## config.mk

```make
export PLATFORM = ihp-sg13g2
export DESIGN_NAME = digit_serial_sub
export DESIGN_NICKNAME = d
export VERILOG_FILES = /design/src/rtl/digit_serial_sub.sv
export SDC_FILE = /design/constraint.sdc
export NUM_CORES = 1
export LEC_CHECK = 0
export CORE_UTILIZATION = 56
export DETAILED_ROUTE_END_ITERATION = 8
export DONT_BUFFER_PORTS = 1
export HOLD_SLACK_MARGIN = 0.03
export PLACE_DENSITY = 0.78
export SYNTH_ARGS = -nofsm -noshare
export SYNTH_HDL_FRONTEND = slang
export SYNTH_SLANG_ARGS = --single-unit
export TNS_END_PERCENT = 5
```

## constraint.sdc

```tcl
create_clock -name clk -period 1.16 [get_ports clk]
set_clock_uncertainty 0.1 [all_clocks]
set_input_delay 0.058 -clock clk [delete_from_list [all_inputs] [get_ports clk]]
set_output_delay 0.058 -clock clk [all_outputs]
set_load 0.005 [all_outputs]
```

## src/rtl/digit_serial_sub.sv

```systemverilog
// digit_serial_sub: multi-cycle N-bit borrow-propagate subtractor.
// Computes y = a - b - bin (mod 2^N) and the borrow-out, W bits per clock.
// The operands shift right one digit per RUN cycle. The result digits shift in from the top,
// so after N/W cycles digit 0 sits in the least significant position.
//
// state | meaning
// ------+------------------------------------------------------------
// IDLE  | in_ready=1, waiting for an operand bundle
// RUN   | one digit subtracted per cycle, borrow carried in borrow_q
// DONE  | out_valid=1, y/bout held until out_ready
module digit_serial_sub #(
    parameter int N = 32,
    parameter int W = 8
) (
    input  logic         clk,
    input  logic         rst_n,
    input  logic         in_valid,
    output logic         in_ready,
    input  logic [N-1:0] a,
    input  logic [N-1:0] b,
    input  logic         bin,
    output logic         out_valid,
    input  logic         out_ready,
    output logic [N-1:0] y,
    output logic         bout
);

    localparam int W_SAFE = (W >= 1) ? W : 1;
    localparam int ND     = N / W_SAFE;
    localparam int CW     = (ND > 1) ? $clog2(ND) : 1;
    localparam logic [CW-1:0] K_LAST = CW'(ND - 1);

    // A width that does not tile N would silently drop bits, so refuse to build it.
    generate
        if ((W < 1) || (W > N) || ((N % W_SAFE) != 0)) begin : g_bad_width
            $error("digit_serial_sub: W must divide N and satisfy 1 <= W <= N");
        end
    endgenerate

    typedef enum logic [1:0] {
        IDLE = 2'd0,
        RUN  = 2'd1,
        DONE = 2'd2
    } state_t;

    state_t        state;
    logic [N-1:0]  a_q;
    logic [N-1:0]  b_q;
    logic          borrow_q;
    logic [CW-1:0] k;

    logic [W:0]    diff;
    logic [W-1:0]  d;
    logic          borrow_next;
    logic [N-1:0]  a_shift;
    logic [N-1:0]  b_shift;
    logic [N-1:0]  y_shift;

    // One digit of borrow-propagate subtraction; the extra MSB is the borrow-out.
    assign diff        = {1'b0, a_q[W-1:0]} - {1'b0, b_q[W-1:0]} - {{W{1'b0}}, borrow_q};
    assign d           = diff[W-1:0];
    assign borrow_next = diff[W];

    // With a single digit there is nothing to shift, so the shifters collapse.
    generate
        if (ND == 1) begin : g_single
            assign a_shift = '0;
            assign b_shift = '0;
            assign y_shift = d;
        end else begin : g_multi
            assign a_shift = a_q >> W;
            assign b_shift = b_q >> W;
            assign y_shift = {d, y[N-1:W]};
        end
    endgenerate

    // Control FSM plus datapath registers; handshake flags are registered with the state.
    always_ff @(posedge clk) begin
        if (!rst_n) begin
            state     <= IDLE;
            in_ready  <= 1'b1;
            out_valid <= 1'b0;
            a_q       <= '0;
            b_q       <= '0;
            borrow_q  <= 1'b0;
            k         <= '0;
            y         <= '0;
            bout      <= 1'b0;
        end else begin
            case (state)
                IDLE: begin
                    if (in_valid) begin
                        a_q      <= a;
                        b_q      <= b;
                        borrow_q <= bin;
                        k        <= '0;
                        in_ready <= 1'b0;
                        state    <= RUN;
                    end
                end
                RUN: begin
                    a_q      <= a_shift;
                    b_q      <= b_shift;
                    y        <= y_shift;
                    borrow_q <= borrow_next;
                    if (k == K_LAST) begin
                        bout      <= borrow_next;
                        k         <= '0;
                        out_valid <= 1'b1;
                        state     <= DONE;
                    end else begin
                        k <= k + 1'b1;
                    end
                end
                DONE: begin
                    if (out_ready) begin
                        out_valid <= 1'b0;
                        in_ready  <= 1'b1;
                        state     <= IDLE;
                    end
                end
                default: begin
                    out_valid <= 1'b0;
                    in_ready  <= 1'b1;
                    state     <= IDLE;
                end
            endcase
        end
    end

endmodule
```

## ihp-sg13g2_excerpts/config.mk

```make
# From ihp-sg13g2/config.mk (excerpt)
# A value set with ?= is a default, which the design's own settings replace.
export DONT_USE_CELLS += \
sg13g2_lgcp_1 \
sg13g2_sighold \
sg13g2_slgcp_1 \
sg13g2_dfrbp_2
export CORE_MARGIN ?= 17.5
export PLACE_DENSITY ?= 0.65
export MIN_ROUTING_LAYER    ?= Metal2
export MAX_ROUTING_LAYER    ?= Metal5
```

## ihp-sg13g2_excerpts/tech.lef

```lef
# From ihp-sg13g2/lef/sg13g2_tech.lef (excerpt)
LAYER Metal1
  TYPE ROUTING ;
  DIRECTION HORIZONTAL ;
  PITCH 0.42 ;
  WIDTH 0.16 ;
END Metal1
LAYER Metal2
  TYPE ROUTING ;
  DIRECTION VERTICAL ;
  PITCH 0.48 ;
  WIDTH 0.20 ;
END Metal2
LAYER Metal3
  TYPE ROUTING ;
  DIRECTION HORIZONTAL ;
  PITCH 0.42 ;
  WIDTH 0.20 ;
END Metal3
LAYER Metal4
  TYPE ROUTING ;
  DIRECTION VERTICAL ;
  PITCH 0.48 ;
  WIDTH 0.20 ;
END Metal4
LAYER Metal5
  TYPE ROUTING ;
  DIRECTION HORIZONTAL ;
  PITCH 0.42 ;
  WIDTH 0.20 ;
END Metal5
# From ihp-sg13g2/lef/sg13g2_stdcell.lef (excerpt)
SITE CoreSite
  CLASS CORE ;
  SIZE 0.48 BY 3.78 ;
END CoreSite
```

## ihp-sg13g2_excerpts/setRC.tcl

```tcl
# From ihp-sg13g2/setRC.tcl (excerpt)
# Resistance in kohm and capacitance in pF, per um of wire. Final timing uses extracted values instead.
set_layer_rc -layer Metal2 -resistance 2.53519E-03 -capacitance 1.69121E-04
set_layer_rc -layer Metal3 -resistance 1.54329E-03 -capacitance 1.82832E-04
set_layer_rc -layer Metal4 -resistance 6.31424E-04 -capacitance 1.66454E-04
set_layer_rc -layer Metal5 -resistance 6.84051E-04 -capacitance 8.57431E-05
set_wire_rc -signal -resistance 2.07259E-03 -capacitance 1.73072E-04
set_wire_rc -clock -resistance 2.48603E-03 -capacitance 1.44812E-04
```

## ihp-sg13g2_excerpts/cells.lib

```liberty
/* An excerpt, not the whole library; the values are those that the flow read. It holds, for a
   selection of cell families, the type with the most total area after synthesis (run 1). It also
   covers part of the worst setup path after layout (run 1). Some of that path's arcs have their
   delay table, with only the index points near the path's slews and loads. Of an arc's conditions,
   only those that set its delay on the path are kept. Other cells, attributes and tables are
   omitted. */
/* ihp-sg13g2/lib/sg13g2_stdcell_typ_1p20V_25C.lib */
library (sg13g2_stdcell_typ_1p20V_25C) {
  delay_model : table_lookup;
  capacitive_load_unit (1,pf);
  leakage_power_unit : "1pW";
  time_unit : "1ns";
  voltage_unit : "1V";
  nom_temperature : 25;
  nom_voltage : 1.2;
  operating_conditions (sg13g2_stdcell_typ_1p20V_25C) {
    process : 1;
    temperature : 25;
    voltage : 1.2;
  }
  lu_table_template (TIMING_DELAY_7x7ds1) {
    variable_1 : input_net_transition;
    variable_2 : total_output_net_capacitance;
  }
  cell (sg13g2_a21oi_1) {
    area : 9.072;
    cell_leakage_power : 114.477;
    pin (Y) {
      direction : "output";
      function : "!((A1*A2)+B1)";
      max_capacitance : 0.3;
      timing () {
        related_pin : "A2";
        timing_sense : negative_unate;
        timing_type : combinational;
        cell_fall (TIMING_DELAY_7x7ds1) {
          index_1 ("0.0186, 0.0966, 0.174");
          index_2 ("0.001, 0.0234");
          values ( \
            "0.0437264, 0.138243", \
            "0.0725252, 0.175583", \
            "0.0914559, 0.207923" \
          );
        }
      }
    }
    pin (A1) {
      direction : "input";
      capacitance : 0.00301392;
    }
    pin (A2) {
      direction : "input";
      capacitance : 0.00304949;
    }
    pin (B1) {
      direction : "input";
      capacitance : 0.00287829;
    }
  }
  cell (sg13g2_buf_1) {
    area : 7.2576;
    pin (X) {
      direction : "output";
      function : "A";
      max_capacitance : 0.3;
      timing () {
        related_pin : "A";
        timing_sense : positive_unate;
        timing_type : combinational;
        cell_rise (TIMING_DELAY_7x7ds1) {
          index_1 ("0.0186, 0.0966");
          index_2 ("0.001, 0.0234");
          values ( \
            "0.0497009, 0.115315", \
            "0.0829743, 0.149228" \
          );
        }
      }
    }
    pin (A) {
      direction : "input";
      capacitance : 0.00226339;
    }
  }
  cell (sg13g2_dfrbpq_1) {
    area : 48.9888;
    cell_leakage_power : 510.516;
    pin (Q) {
      direction : "output";
      function : "IQ";
      max_capacitance : 0.3;
    }
    pin (CLK) {
      direction : "input";
      capacitance : 0.00276968;
    }
    pin (D) {
      direction : "input";
      capacitance : 0.00141962;
    }
    pin (RESET_B) {
      direction : "input";
      capacitance : 0.00508666;
    }
    ff (IQ,IQN) {
      clear : "RESET_B'";
      clocked_on : "CLK";
      next_state : "D";
    }
  }
  cell (sg13g2_dfrbpq_2) {
    area : 50.8032;
    pin (Q) {
      direction : "output";
      function : "IQ";
      max_capacitance : 0.6;
      timing () {
        related_pin : "CLK";
        timing_sense : non_unate;
        timing_type : rising_edge;
        cell_rise (TIMING_DELAY_7x7ds1) {
          index_1 ("0.0186, 0.0966, 0.174");
          index_2 ("0.001, 0.0468");
          values ( \
            "0.167479, 0.239245", \
            "0.205028, 0.276785", \
            "0.230715, 0.302456" \
          );
        }
      }
    }
    pin (CLK) {
      direction : "input";
      capacitance : 0.00277906;
    }
    pin (D) {
      direction : "input";
      capacitance : 0.00142328;
    }
    pin (RESET_B) {
      direction : "input";
      capacitance : 0.00513072;
    }
    ff (IQ,IQN) {
      clear : "RESET_B'";
      clocked_on : "CLK";
      next_state : "D";
    }
  }
  cell (sg13g2_nand2_1) {
    area : 7.2576;
    cell_leakage_power : 81.2456;
    pin (Y) {
      direction : "output";
      function : "!(A*B)";
      max_capacitance : 0.3;
    }
    pin (A) {
      direction : "input";
      capacitance : 0.00288593;
    }
    pin (B) {
      direction : "input";
      capacitance : 0.00297812;
    }
  }
  cell (sg13g2_nand3_1) {
    area : 9.072;
    pin (Y) {
      direction : "output";
      function : "!(A*B*C)";
      max_capacitance : 0.3;
      timing () {
        related_pin : "B";
        timing_sense : negative_unate;
        timing_type : combinational;
        cell_fall (TIMING_DELAY_7x7ds1) {
          index_1 ("0.0186, 0.0966");
          index_2 ("0.001, 0.0234");
          values ( \
            "0.0533148, 0.188643", \
            "0.0793009, 0.223065" \
          );
        }
      }
    }
    pin (A) {
      direction : "input";
      capacitance : 0.00287977;
    }
    pin (B) {
      direction : "input";
      capacitance : 0.00300949;
    }
    pin (C) {
      direction : "input";
      capacitance : 0.00297917;
    }
  }
  cell (sg13g2_nor2_1) {
    area : 7.2576;
    cell_leakage_power : 82.9235;
    pin (Y) {
      direction : "output";
      function : "!(A+B)";
      max_capacitance : 0.3;
    }
    pin (A) {
      direction : "input";
      capacitance : 0.00304068;
    }
    pin (B) {
      direction : "input";
      capacitance : 0.00291906;
    }
  }
  cell (sg13g2_xnor2_1) {
    area : 14.5152;
    pin (Y) {
      direction : "output";
      function : "!(A^B)";
      max_capacitance : 0.3;
      timing () {
        related_pin : "A";
        timing_sense : positive_unate;
        timing_type : combinational;
        when : "B";
        cell_rise (TIMING_DELAY_7x7ds1) {
          index_1 ("0.0186, 0.0966, 0.174");
          index_2 ("0.001, 0.0234, 0.039");
          values ( \
            "0.0729248, 0.140903, 0.184162", \
            "0.10391, 0.172873, 0.216345", \
            "0.125105, 0.195179, 0.238819" \
          );
        }
      }
    }
    pin (A) {
      direction : "input";
      capacitance : 0.00562179;
    }
    pin (B) {
      direction : "input";
      capacitance : 0.00508831;
    }
  }
}
```

* Word-level counts from Yosys, hierarchy flattened
Cells that the tools add are included.
** Storage, ports and cells
- ROM bits :: 0
- Register bits after elaboration :: 104
- Output and inout port bits :: 35
- Latch bits :: 0
- Memories :: 0
- Input bits :: 69
- Memory bits (writable) :: 0
** Operators by class
- Div/mod/pow operators :: 0
- Multipliers :: 0
- Muxes and demuxes :: 19
- Equal/unequal tests :: 6
- Bitwise logic cells :: 2
- Add/subtract/negate cells :: 3
- $lt $le $gt $ge :: 0
- Reduce and logical (&&, ||, !) cells :: 7
- Shift-type cells :: 0
** Operator list (number)
- $pmux 32 s2 :: 2
- $mux 32 :: 2
- $mux 2 :: 5
- $reduce_and 3->1 :: 3
- $sub 8x8->9 :: 1
- $sub 9x1->9 :: 1
- $ne 2x2->1 const B :: 3
- $pmux 1 s3 :: 2
- $pmux 2 s3 :: 1
- $mux 1 :: 5
- $eq 2x2->1 const B :: 2
- $pmux 2 s2 :: 1
- $reduce_and 2->1 :: 2
- $add 2x1->2 const B :: 1
- $eq 2x1->1 const B :: 1
- $logic_not 2->1 :: 1
- $not 1->1 :: 2
- $pmux 1 s2 :: 1
- $reduce_bool 2->1 :: 1

* Depth between registers and ports, before layout
Gate-level depths: netlist (run 1).
- Word-level depth :: 3
- Gate-level depth with buffers :: 9
- Gate-level depth less buffers :: 6

* Least setup slack after synthesis (run 1)
Ideal clock, no wire load.
- Path type :: reg2reg
- Start :: register a_q[4]
- End :: register borrow_q
- Required time :: 932 ps
- Clock period less this slack :: 1176 ps
- Buffers on the path :: 1
- Setup slack :: -16 ps
- Arrival :: 948 ps
- Cell stages (with the launch flop) :: 8
- Cells stage by stage :: dfrbpq_1 > buf_16 > xnor2_1 > xnor2_1 > and2_1 > a22oi_1 > o21ai_1 > a21oi_1
** Between the ends
- Word-level cells in the longest chain between the ends :: 3
** Ends and longest elaborated chain
- from (decl) :: RTL line 47 : logic [N-1:0] a_q;
- from (signal assigned) :: RTL line 102 : a_q <= a_shift;
- $sub 8x8->9 :: RTL line 60 : assign diff = {1'b0, a_q[W-1:0]} - {1'b0, b_q[W-1:0]} - {{W{1'b0}}, borrow_q};
- $sub 9x1->9 :: RTL line 60
- $pmux 1 s2 :: RTL line 90 : case (state)
- to (signal assigned) :: RTL line 95 : borrow_q <= bin;
- to (signal assigned) :: RTL line 105 : borrow_q <= borrow_next;
- to (decl) :: RTL line 49 : logic borrow_q;
No other way between the ends.
A chain may end at the register's enable or synchronous reset.

* Final worst setup path (run 1)
- Start :: register b_q[1]
- End :: register y[30]
** Between the ends
- Word-level cells in the longest chain between the ends :: 2
** Ends and longest elaborated chain
- from (decl) :: RTL line 48 : logic [N-1:0] b_q;
- from (signal assigned) :: RTL line 103 : b_q <= b_shift;
- $sub 8x8->9 :: RTL line 60
- $sub 9x1->9 :: RTL line 60
- to (signal assigned) :: RTL line 104 : y <= y_shift;
- to (decl) :: RTL line 24 : output logic [N-1:0] y,
No other way between the ends.

* Use of the excerpt's cells after synthesis (run 1)
** Cells by type
- dfrbpq_1 :: number 104, area 5094.8 um^2
- a21oi_1 :: number 138, area 1251.9 um^2
- nand2_1 :: number 161, area 1168.5 um^2
- nor2_1 :: number 76, area 551.6 um^2
- buf_1 :: number 31, area 225.0 um^2
- xnor2_1 :: number 12, area 174.2 um^2
- nand3_1 :: number 5, area 45.4 um^2
- types not in the excerpt (20) :: number 114, area 1129.6 um^2
- total :: number 641, area 9640.9 um^2

* Worst setup path after layout (run 1), arc by arc
Extracted parasitics: loads include the wires, and delays are computed at the effective capacitance, not at the whole load.
** Start of the path
- Path type :: reg2reg
- Clock arrival at the launching flip-flop :: 0.3385 ns
** Arc by arc
- dfrbpq_2 :: pins CLK->Q, edges rise->rise, input wire delay 0.0000 ns, input transition 0.0377 ns, output load 0.0129 pF, arc delay 0.1953 ns, arrival at the output 0.5338 ns
- nand2b_2 :: pins A_N->Y, edges rise->rise, input wire delay 0.0002 ns, input transition 0.0398 ns, output load 0.0094 pF, arc delay 0.0911 ns, arrival at the output 0.6250 ns
- buf_1 :: pins A->X, edges rise->rise, input wire delay 0.0001 ns, input transition 0.0367 ns, output load 0.0116 pF, arc delay 0.0884 ns, arrival at the output 0.7134 ns
- nand3_1 :: pins B->Y, edges rise->fall, input wire delay 0.0002 ns, input transition 0.0556 ns, output load 0.0072 pF, arc delay 0.1039 ns, arrival at the output 0.8176 ns
- a21o_1 :: pins A1->X, edges fall->fall, input wire delay 0.0001 ns, input transition 0.0963 ns, output load 0.0146 pF, arc delay 0.1606 ns, arrival at the output 0.9783 ns
- a22oi_1 :: pins A2->Y, edges fall->rise, input wire delay 0.0002 ns, input transition 0.0610 ns, output load 0.0107 pF, arc delay 0.1352 ns, arrival at the output 1.1137 ns
- xnor2_1 :: pins A->Y, edges rise->rise, input wire delay 0.0001 ns, input transition 0.1262 ns, output load 0.0053 pF, arc delay 0.1254 ns, arrival at the output 1.2392 ns
- a21oi_1 :: pins A2->Y, edges rise->fall, input wire delay 0.0001 ns, input transition 0.0848 ns, output load 0.0033 pF, arc delay 0.0788 ns, arrival at the output 1.3181 ns
** At the end point
- Arrival :: 1.3181 ns
- Required time :: 1.2803 ns
- Setup slack :: -0.0378 ns

==> results of run 1 <==
## final timing paths
check / cells after the start / to / from / slack (ps)
worst max-delay path: 7 / y[30] / b_q[1] / -40
worst min-delay path: 2 / in_ready / rst_n / 70
worst max register to register: 7 / y[30] / b_q[1] / -40
worst min register to register: 2 / a_q[14] / a_q[14] / 210
## placed cells by master, fill, tap and decap left out
master,count
a21o_1,1
a21oi_1,130
a21oi_2,8
a221oi_1,2
a22oi_1,21
and2_1,2
and3_1,2
buf_1,57
buf_2,18
buf_4,13
buf_8,35
dfrbpq_1,96
dfrbpq_2,8
dlygate4sd3_1,70
inv_1,17
inv_2,1
nand2_1,157
nand2_2,4
nand2b_1,10
nand2b_2,2
nand3_1,5
nand4_1,2
nor2_1,75
nor2_2,2
nor2b_1,8
nor2b_2,2
nor3_1,2
nor3_2,2
o21ai_1,20
or2_1,3
or2_2,1
or3_1,1
tiehi,104
xnor2_1,12
xor2_1,2
## sequential cells by signal, indices dropped and copies added (netlist names)
register and count:
a_q 32, b_q 32, y 32, k 2, state 2, borrow_q 1
bout 1, in_ready 1, out_valid 1
## metrics by stage
stage                     hold slack [ps]  setup WS, ps
after floorplan                      86.4          3.15
after global routing                 65.6          -105
after detailed placement             39.7         -28.5
after CTS                            -298         -16.2
final                                68.5         -37.8
after global placement               31.0          8.36
## worst max-delay path, delay by kind of cell, from the launching register on
family / cells / cell delay, ps
and+or+nand+nor: 2 / 190
xor gates and xnor gates: 1 / 130
buffers and inverters: 1 / 90
AOI/OAI and AO/OA: 3 / 380
DFF: 1 / 200
## layer usage
metal	track usage	part of all wire	routed length, µm
Metal5	0	0.00028	6
Metal4	0.00475	0.044	944
Metal3	0.139	0.39	8310
Metal2	0.282	0.57	12300
## power by group
group	switching [W]	total [W]	internal, W
Clock	0.000912	0.00204	0.00113
Sequential	0.000107	0.00520	0.00510
Combinational	0.000586	0.00113	0.000547
## cell type report
class                   instances  area, µm²
inverters                      10       56.2
clock buffers                  24        443
clock inverters                 8       43.5
multi-input cells             476       4130
fillers                       666       3950
flip-flops and latches        104       5110
repair buffers                169       2290
tie cells                     104        755
## cells by family after synthesis
logic type | count (synthesis)
AOI/OAI and AO/OA | 182
xor gates and xnor gates | 14
buffers and inverters | 60
DFF | 104
other | 1
and+or+nand+nor | 280
## what timing repair did
action                                  4_1_cts  5_1_grt
gates resized for setup                      11       33
endpoints found under the setup margin       30       81
setup buffers                                 3        6
hold buffers                                 68        2
hold endpoints to repair                     83        6
pin swaps                                     6       18
==> summary.txt, run 1 <==
Crit path arrival time: 1320 ps
initial antenna violation count: 0
root buf cell: buf_4
row count: 34
max cap viols: 0
post-synthesis sequential area ratio: 0.528
CP max-delay cell: dfrbpq_2
max-fanout violation count: 1
Worst slew margin: 0.896
Critical Path RT: 1280 ps
Die W: 166 µm
wirelength, routed: 21500 µm
DP Area: 0.0109 mm²
antenna-violating nets left: 0
DR iter-0 viols: 255
Synth top cells by count: nand2_1 (161), a21oi_1 (138), dfrbpq_1 (104), nor2_1 (76), buf_1 (31)
Setup CP Type: register to register
Setup TNS Final: -162 ps
Ys Warns: 1
Distinct cells, synth: 27
outcome: complete, but fails checks
Tmin final: 1200 ps
Final Cycle Share: 1.03
RSZ-0062 raised after global routing: yes
Post-Place Cells: 784
Synth Cell Area: 0.00964 mm²
Avg Inst Size Synth: 15.0 µm²
share of post-route cells with drive strength above 1: 0.107
antenna diode count: 0
Cell Pwr Density: 653 mW/mm²
Max VDD drop: 12.1 mV
Gate Count Post-Synth: 641
Crit Path Max Fanout: 3
post-synth top area share: 0.528
min-delay worst type: primary input to register
io pins: 104
startpoint types: register
first-pass GRT wire length: 32900 µm
Slew Limit Fails: 0
pin count of the biggest net entering global routing: 17
flops & latches, synth: 104
Yosys top cell by area: dfrbpq_1
hpwl dp: 15200 µm
total power: 0.00838 W
Max Fclk: 0.835 GHz
CTS Buffer Depth: 2
final setup margin: -37.8 ps
most instantiated library cell after synthesis: nand2_1
later-pin clock latency in the skew report: 340 ps
Die Span Y: 166 µm
WL per Instance: 24.0 µm
Leak: 348 nW
Area growth, synth to finish: 33.0%
# nets final: 951
Final setup viols: 5
CTS H-tree lvls: 4
Final GP Congestion: 0.556
n_taps: 0
Worst setup EP type: register
Num Clock Sinks: 104
Initial Util: 0.575
Die Footprint: 0.0276 mm²
Clock transition at path regs: 40 ps
# port buffers: 0
final core occ: 0.764
Core Box Area: 0.0168 mm²
xor/xnor cell area share of the yosys netlist: 0.0211
gr usage total: 0.102
ranking of synthesized cells by area: dfrbpq_1 (53%), a21oi_1 (13%), nand2_1 (12%)
Post-Layout Cell Count: 895
CTS tree: built
number of global-route vias before repair: 5017
slew of the pin with the lowest slew margin: 260 ps
critical path's largest stage delay: 200 ps
GR Overflow Total: 0
multiplexer area fraction after synthesis: 0
Final Instance Area: 0.0128 mm²
Post-synth top flop: dfrbpq_1
Fin. Hold Viols: 0
TritonCTS Buffers: 17
drt pass-1 iters: 4
Vias: 5097
post-synthesis compound-gate area fraction: 0.177
Via density: 5.69
simple logic cell fraction of the synthesized area: 0.221
main combinational cell family by area after synthesis: simple AND/OR/NAND/NOR gates
failing checks: max-fanout violations, negative setup slack
DR DRC count: 0
crit-path cells: nand2b_2 > buf_1 > nand3_1 > a21o_1 > a22oi_1 > xnor2_1 > a21oi_1
(Power assumes the default switching activity.)
==> run 2, diff against run 1 <==
==> constraint.sdc (replaced) <==
create_clock -name clk -period 1.16 [get_ports clk]
set_clock_uncertainty 0.1 [all_clocks]
set_input_delay 0.29 -clock clk [delete_from_list [all_inputs] [get_ports clk]]
set_output_delay 0.29 -clock clk [all_outputs]
set_load 0.005 [all_outputs]
==> run 2 against run 1 <==
  * The run still ends with max-fanout violations, negative setup slack unresolved
  * Utilization down 1.6 points
  * Design area down 2.1%
  * Critical path depth up 1
  * First-iteration DRC count up 24%
  * Die area unchanged
  * Wire length down 3.5%
  * Global-route usage down 0.47 points
  * Sequential share of layout area up 0.86 points
  * Non-clock buffer count down 18
  * Worst hold slack worse by 25 ps
  * Fmax down 1.0%
  * Worst setup slack worse by 12 ps
  * Critical path type unchanged
  * Critical endpoint is now y[31]
  * Largest cell class unchanged
  * Largest power group unchanged
==> summary.txt, run 2 (synthesized netlist as in run 1, its figures left out) <==
Tmin final: 1210 ps (+12.4 ps)
CTS H-tree lvls: 4 (unchanged)
multi-input logic area: 0.00420 mm² (+1.7%)
Area growth, synth to finish: 30.2%
register area: 0.00511 mm² (unchanged)
number of global-route vias before repair: 4736 (-5.6%)
initial antenna violation count: 0 (unchanged)
later-pin clock latency in the skew report: 340 ps (about the same)
Final GP Congestion: 0.548 (-1.6%)
slew of the pin with the lowest slew margin: 225 ps (-35.3 ps)
row count: 34 (unchanged)
gr usage total: 0.0971 (-0.00472)
worst reg-to-reg path cell count: 8 (+1)
Crit Path Max Fanout: 4 (+1)
# nets final: 933 (-1.9%)
Worst slew margin: 0.910 (+0.0141)
Core Box Area: 0.0168 mm² (unchanged)
CTS Buffer Depth: 2 (unchanged)
DR iter-0 viols: 317 (+24%)
Final Instance Area: 0.0126 mm² (-2.1%)
reg2reg end: y[31]
most frequent cells in the layout: nand2_1 (158), a21oi_1 (113), tiehi (104)
antenna diode count: 0 (unchanged)
CP delay by family, top: XOR/XNOR gates
RSZ-0062 raised after global routing: yes
failing checks: max-fanout violations, negative setup slack
share of post-route cells with drive strength above 1: 0.133 (+0.0261)
DRT Metal2 WL: 11800 µm (-3.4%)
Num Clock Sinks: 104 (unchanged)
fill cell count: 731 (+9.8%)
Final setup viols: 11 (+6)
Crit path arrival time: 1320 ps (about the same)
Final Cycle Share: 1.04 (+0.0107)
hold wc startpoint: b[21]
WP buf/inv: 2 (+1)
Regs by FF count: a_q x32, b_q x32, y x32
root buf cell: buf_4
Max Fclk: 0.826 GHz (-1.0%)
TritonCTS Buffers: 17 (unchanged)
total power: 0.00832 W (-0.74%)
Die Footprint: 0.0276 mm² (unchanged)
pin count of the biggest net entering global routing: 17 (unchanged)
max layer used: Metal5
wirelength, routed: 20800 µm (-3.5%)
DP Area: 0.0111 mm² (+1.1%)
Cell Pwr Density: 662 mW/mm² (+1.4%)
Worst setup EP type: register
Metal3 Wirelength: 8220 µm (-1.1%)
Fin. Hold Viols: 0 (unchanged)
io pins: 104 (unchanged)
Initial Util: 0.575 (unchanged)
outcome: complete, but fails checks
CP max-delay cell: dfrbpq_2
n_taps: 0 (unchanged)
Clock transition at path regs: 40 ps (about the same)
min-delay worst type: primary input to register
startpoint types: register
Via density: 5.65 (-0.86%)
# port buffers: 0 (unchanged)
most used cell, CP: xnor2_1
final setup margin: -50.1 ps (-12.4 ps)
WL per Instance: 23.9 µm (-0.73%)
WHS Path Cells: 4 (+2)
CTS tree: built
first-pass GRT wire length: 31200 µm (-5.3%)
Hold EP: b_q[21]
Slew Limit Fails: 0 (unchanged)
Metal4 wire length: 687 µm (-27%)
max-fanout violation count: 1 (unchanged)
GR Overflow Total: 0 (unchanged)
crit-path cells: nand2b_1 > buf_4 > xnor2_1 > buf_1 > and3_1 > a22oi_1 > xnor2_1 > a21oi_1
flop-to-flop setup slack: -50 ps (about the same)
Die W: 166 µm (unchanged)
hpwl dp: 15600 µm (+2.9%)
Die Span Y: 166 µm (unchanged)
Setup WS pre-CTS: -212 ps (-184 ps)
critical path's largest stage delay: 200 ps (about the same)
drt pass-1 iters: 4 (unchanged)
Max VDD drop: 15.4 mV (+27%)
Setup CP Type: register to register
commonest non-fill, non-tap cell in the layout: nand2_1
antenna-violating nets left: 0 (unchanged)
Critical Path RT: 1270 ps (about the same)
max cap viols: 0 (unchanged)
Leak: 352 nW (+1.2%)
Vias: 4912 (-3.6%)
reg2reg start: a_q[3]
DR DRC count: 0 (unchanged)
[run 2: cell count changes in the layout (fill, tap and decap cells not counted), sizes merged]
| cell | previous run | this run |
|---|---|---|
| buf | 123 | 140 |
| dlygate4sd3 | 70 | 28 |
[run 2: cell type report]
type	count	area share
sequential	104	0.407
clock buffer	17	0.0312
clock inverter	8	0.00347
inverter	10	0.00448
multi-input combinational	476	0.334
timing repair buffer	151	0.159
tie	104	0.0601
[run 2: worst max-delay path by stage]
stage | start | to | slack (ps) | cells after the start
after floorplan | a_q[4] | borrow_q | 3 | 7
after global placement | in_valid | b_q[0] | 10 | 6
after detailed placement | rst_n | a_q[14] | -210 | 6
after CTS | b_q[0] | y[28] | -30 | 6
after global routing | b_q[1] | borrow_q | -100 | 6
final | a_q[3] | y[31] | -50 | 8
[run 2: where the power goes]
| part | total (W) | switching (W) | internal (W) |
|---|---|---|---|
| combinational | 0.00115 | 0.000598 | 0.000549 |
| sequential | 0.00520 | 0.000105 | 0.00510 |
| clock | 0.00197 | 0.000907 | 0.00106 |
[run 2: repair_timing]
item | CTS | global route
setup buffers | 3 | 11
gates resized for setup | 16 | 64
endpoints found under the setup margin | 45 | 89
endpoints found under the hold margin | 32 | 8
pin swaps | 4 | 25
hold buffers | 25 | 3
[run 2: worst min-delay path: cells and delay by family]
family	cells	cell delay, ps
compound gates	2	100
simple gates	2	60
[run 2: per-layer routing]
| metal | vias up | track usage |
|---|---|---|
| Metal4 | 2 | 0 |
| Metal2 | 2223 | 0.265 |
| Metal5 | - | 0 |
| Metal3 | 127 | 0.139 |
| Metal1 | 2560 | - |
[run 2: metrics by stage]
step	utilization	TNS, ps	instances	hold WS (ps)
after detailed placement	0.660	-6880	803	194
after CTS	0.716	-178	856	-71.8
after global placement	0.658	0	799	191
after floorplan	-	0	744	174
final	0.748	-263	870	43.5
after global routing	0.748	-1900	870	33.5
==> run 3, diff against run 2 <==
--- a/config.mk
+++ b/config.mk
@@ -6,10 +6,11 @@
 export NUM_CORES = 1
 export LEC_CHECK = 0
 export CORE_UTILIZATION = 56
+export CTS_CLUSTER_DIAMETER = 60
 export DETAILED_ROUTE_END_ITERATION = 8
 export DONT_BUFFER_PORTS = 1
 export HOLD_SLACK_MARGIN = 0.03
-export PLACE_DENSITY = 0.78
+export PLACE_DENSITY = 0.82
 export SYNTH_ARGS = -nofsm -noshare
 export SYNTH_HDL_FRONTEND = slang
 export SYNTH_SLANG_ARGS = --single-unit
==> run 3 against run 2 <==
  * The flow finishes with violations (negative hold slack, max-fanout violations, negative setup slack)
  * Final cell count down 1.1%
  * Via count decreased by 0.77%
  * Non-clock buffer count decreased by 17
  * Count of clock-buffer cells in the layout grew 7
  * Worst setup slack got worse by 2.9 ps
  * Flip-flop and latch count did not move
  * Sequential share of layout area increased by 1.1 points
  * Sequential power about the same
  * Highest routed layer is now Metal4
  * Worst hold slack got worse by 120 ps
  * Global-route usage is 0.22 points lower
  * Combinational power decreased by 10%
  * Die area stayed put
==> summary.txt, run 3 (synthesized netlist as in run 1, its figures left out) <==
gr usage total: 0.0949 (-0.00220)
most frequent cells in the layout: nand2_1 (159), a21oi_1 (125), tiehi (104)
worst reg-to-reg path cell count: 7 (-1)
grt Metal4 use: 0.000164 (+0.000164)
total power: 0.00828 W (-0.50%)
Area growth, synth to finish: 26.6%
hpwl dp: 15400 µm (-1.4%)
reg2reg end: y[30]
root buf cell: buf_4
Tmin final: 1210 ps (+2.92 ps)
crit path from: a_q[5]
final hold slack: -77.0 ps (-121 ps)
io pins: 104 (unchanged)
later-pin clock latency in the skew report: 340 ps (about the same)
Final GP Congestion: 0.545 (-0.44%)
Final Cycle Share: 1.05 (+0.00251)
Via density: 5.67 (+0.38%)
Setup TNS Final: -149 ps (+113 ps)
TritonCTS Buffers: 17 (unchanged)
Core Box Area: 0.0168 mm² (unchanged)
Leak: 370 nW (+5.0%)
wirelength, routed: 19600 µm (-5.5%)
Vias: 4874 (-0.77%)
Crit path arrival time: 1330 ps (about the same)
WL per Instance: 22.8 µm (-4.4%)
max cap viols: 0 (unchanged)
Slew Limit Fails: 0 (unchanged)
slew of the pin with the lowest slew margin: 221 ps (-3.87 ps)
Critical Path RT: 1280 ps (about the same)
GR peak layer: Metal2
# nets final: 916 (-1.8%)
Die W: 166 µm (unchanged)
Fin. Hold Viols: 7 (+7)
Final Instance Area: 0.0122 mm² (-2.8%)
max-fanout violation count: 1 (unchanged)
number of global-route vias before repair: 4697 (-0.82%)
# port buffers: 0 (unchanged)
final setup margin: -53.1 ps (-2.92 ps)
DR DRC count: 0 (unchanged)
crit path to: y[30]
GR Overflow Total: 0 (unchanged)
Cell Pwr Density: 678 mW/mm² (+2.3%)
Regs by FF count: a_q x32, b_q x32, y x32
Crit Path Max Fanout: 5 (+1)
failing checks: negative hold slack, max-fanout violations, negative setup slack
drt pass-1 iters: 4 (unchanged)
CTS H-tree lvls: 4 (unchanged)
Num Clock Sinks: 104 (unchanged)
row count: 34 (unchanged)
Metal3 usage: 0.134 (-0.00496)
Post-Layout Cell Count: 860 (-1.1%)
Die Footprint: 0.0276 mm² (unchanged)
Setup CP Type: register to register
CTS tree: built
Post-Place Cells: 794 (-1.1%)
antenna diode count: 0 (unchanged)
Final setup viols: 6 (-5)
DP Area: 0.0110 mm² (-0.28%)
share of post-route cells with drive strength above 1: 0.123 (-0.0101)
n_taps: 0 (unchanged)
outcome: complete, but fails checks
Clock transition at path regs: 40 ps (about the same)
DR iter-0 viols: 316 (-0.32%)
initial antenna violation count: 0 (unchanged)
RSZ-0062 raised after global routing: yes
CTS Buffer Depth: 2 (unchanged)
Worst setup EP type: register
pin count of the biggest net entering global routing: 17 (unchanged)
first-pass GRT wire length: 30800 µm (-1.3%)
Worst slew margin: 0.912 (+0.00154)
Initial Util: 0.575 (unchanged)
Max VDD drop: 9.65 mV (-37%)
min-delay worst type: primary input to register
Max Fclk: 0.824 GHz (-0.24%)
final core occ: 0.728 (-0.0208)
GRT Metal2 Usage: 0.261 (-0.00376)
Die Span Y: 166 µm (unchanged)
startpoint types: register
reg2reg start: a_q[5]
flop-to-flop setup slack: -50 ps (about the same)
commonest non-fill, non-tap cell in the layout: nand2_1
antenna-violating nets left: 0 (unchanged)
-- run 3: cell count changes in the layout (fill, tap and decap cells not counted), moves of 6 or more --
cell | before | now
buf_16 | 6 | 0
a21oi_1 | 113 | 125
buf_1 | 68 | 57
buf_2 | 21 | 27
a21oi_2 | 25 | 13
-- run 3: metrics by stage --
stage | hold slack, ps | worst slack [ps]
final | -77.0 | -53.1
after global routing | -92.8 | -130
after floorplan | 174 | 3.15
after detailed placement | 195 | -41.6
after global placement | 191 | 14.2
after CTS | -84.3 | -18.9
-- run 3: worst min path at each step --
stage	startpoint	end	slack, ps	depth (start not counted)
finish	rst_n	in_ready	-80	1
global route	rst_n	in_ready	-90	1
CTS	rst_n	in_ready	-80	1
detailed placement	a_q[14]	a_q[14]	200	2
global placement	a_q[29]	a_q[29]	190	2
floorplan	bout	bout	170	2
-- run 3: where the power goes --
group	switching [W]	total, W	internal, W
clock network	0.000912	0.00204	0.00113
registers	0.000103	0.00520	0.00510
logic	0.000558	0.00103	0.000476
total	0.00157	0.00828	0.00670
-- run 3: layout make-up --
class,count,area [µm²]
Inverter,10,56.2
Multi-Input combinational cell,476,4140
Clock buffer,24,443
Clock inverter,8,43.5
Sequential cell,104,5110
Tie cell,104,755
Timing Repair Buffer,134,1660
Fill cell,733,4570
-- run 3: routing by layer --
metal / up-vias / routed length [µm]
Metal1: 2536 / -
Metal2: 2177 / 11100
Metal3: 161 / 7770
Metal4: 0 / 762
Metal5: - / 0
-- run 3: timing repair --
item	CTS	global route
pin swaps	4	11
hold buffers	22	4
resized for setup	8	43
gates cloned	0	0
setup buffers	3	5
setup endpoints to repair	19	88
hold endpoints to repair	30	11
-- run 3: critical path, cell delays in order (launching register included) --
cell,delay (ps)
dfrbpq_2,210
xnor2_1,190
nand2_2,110
and2_1,90
a22oi_1,110
buf_1,110
xnor2_1,90
a21oi_1,70
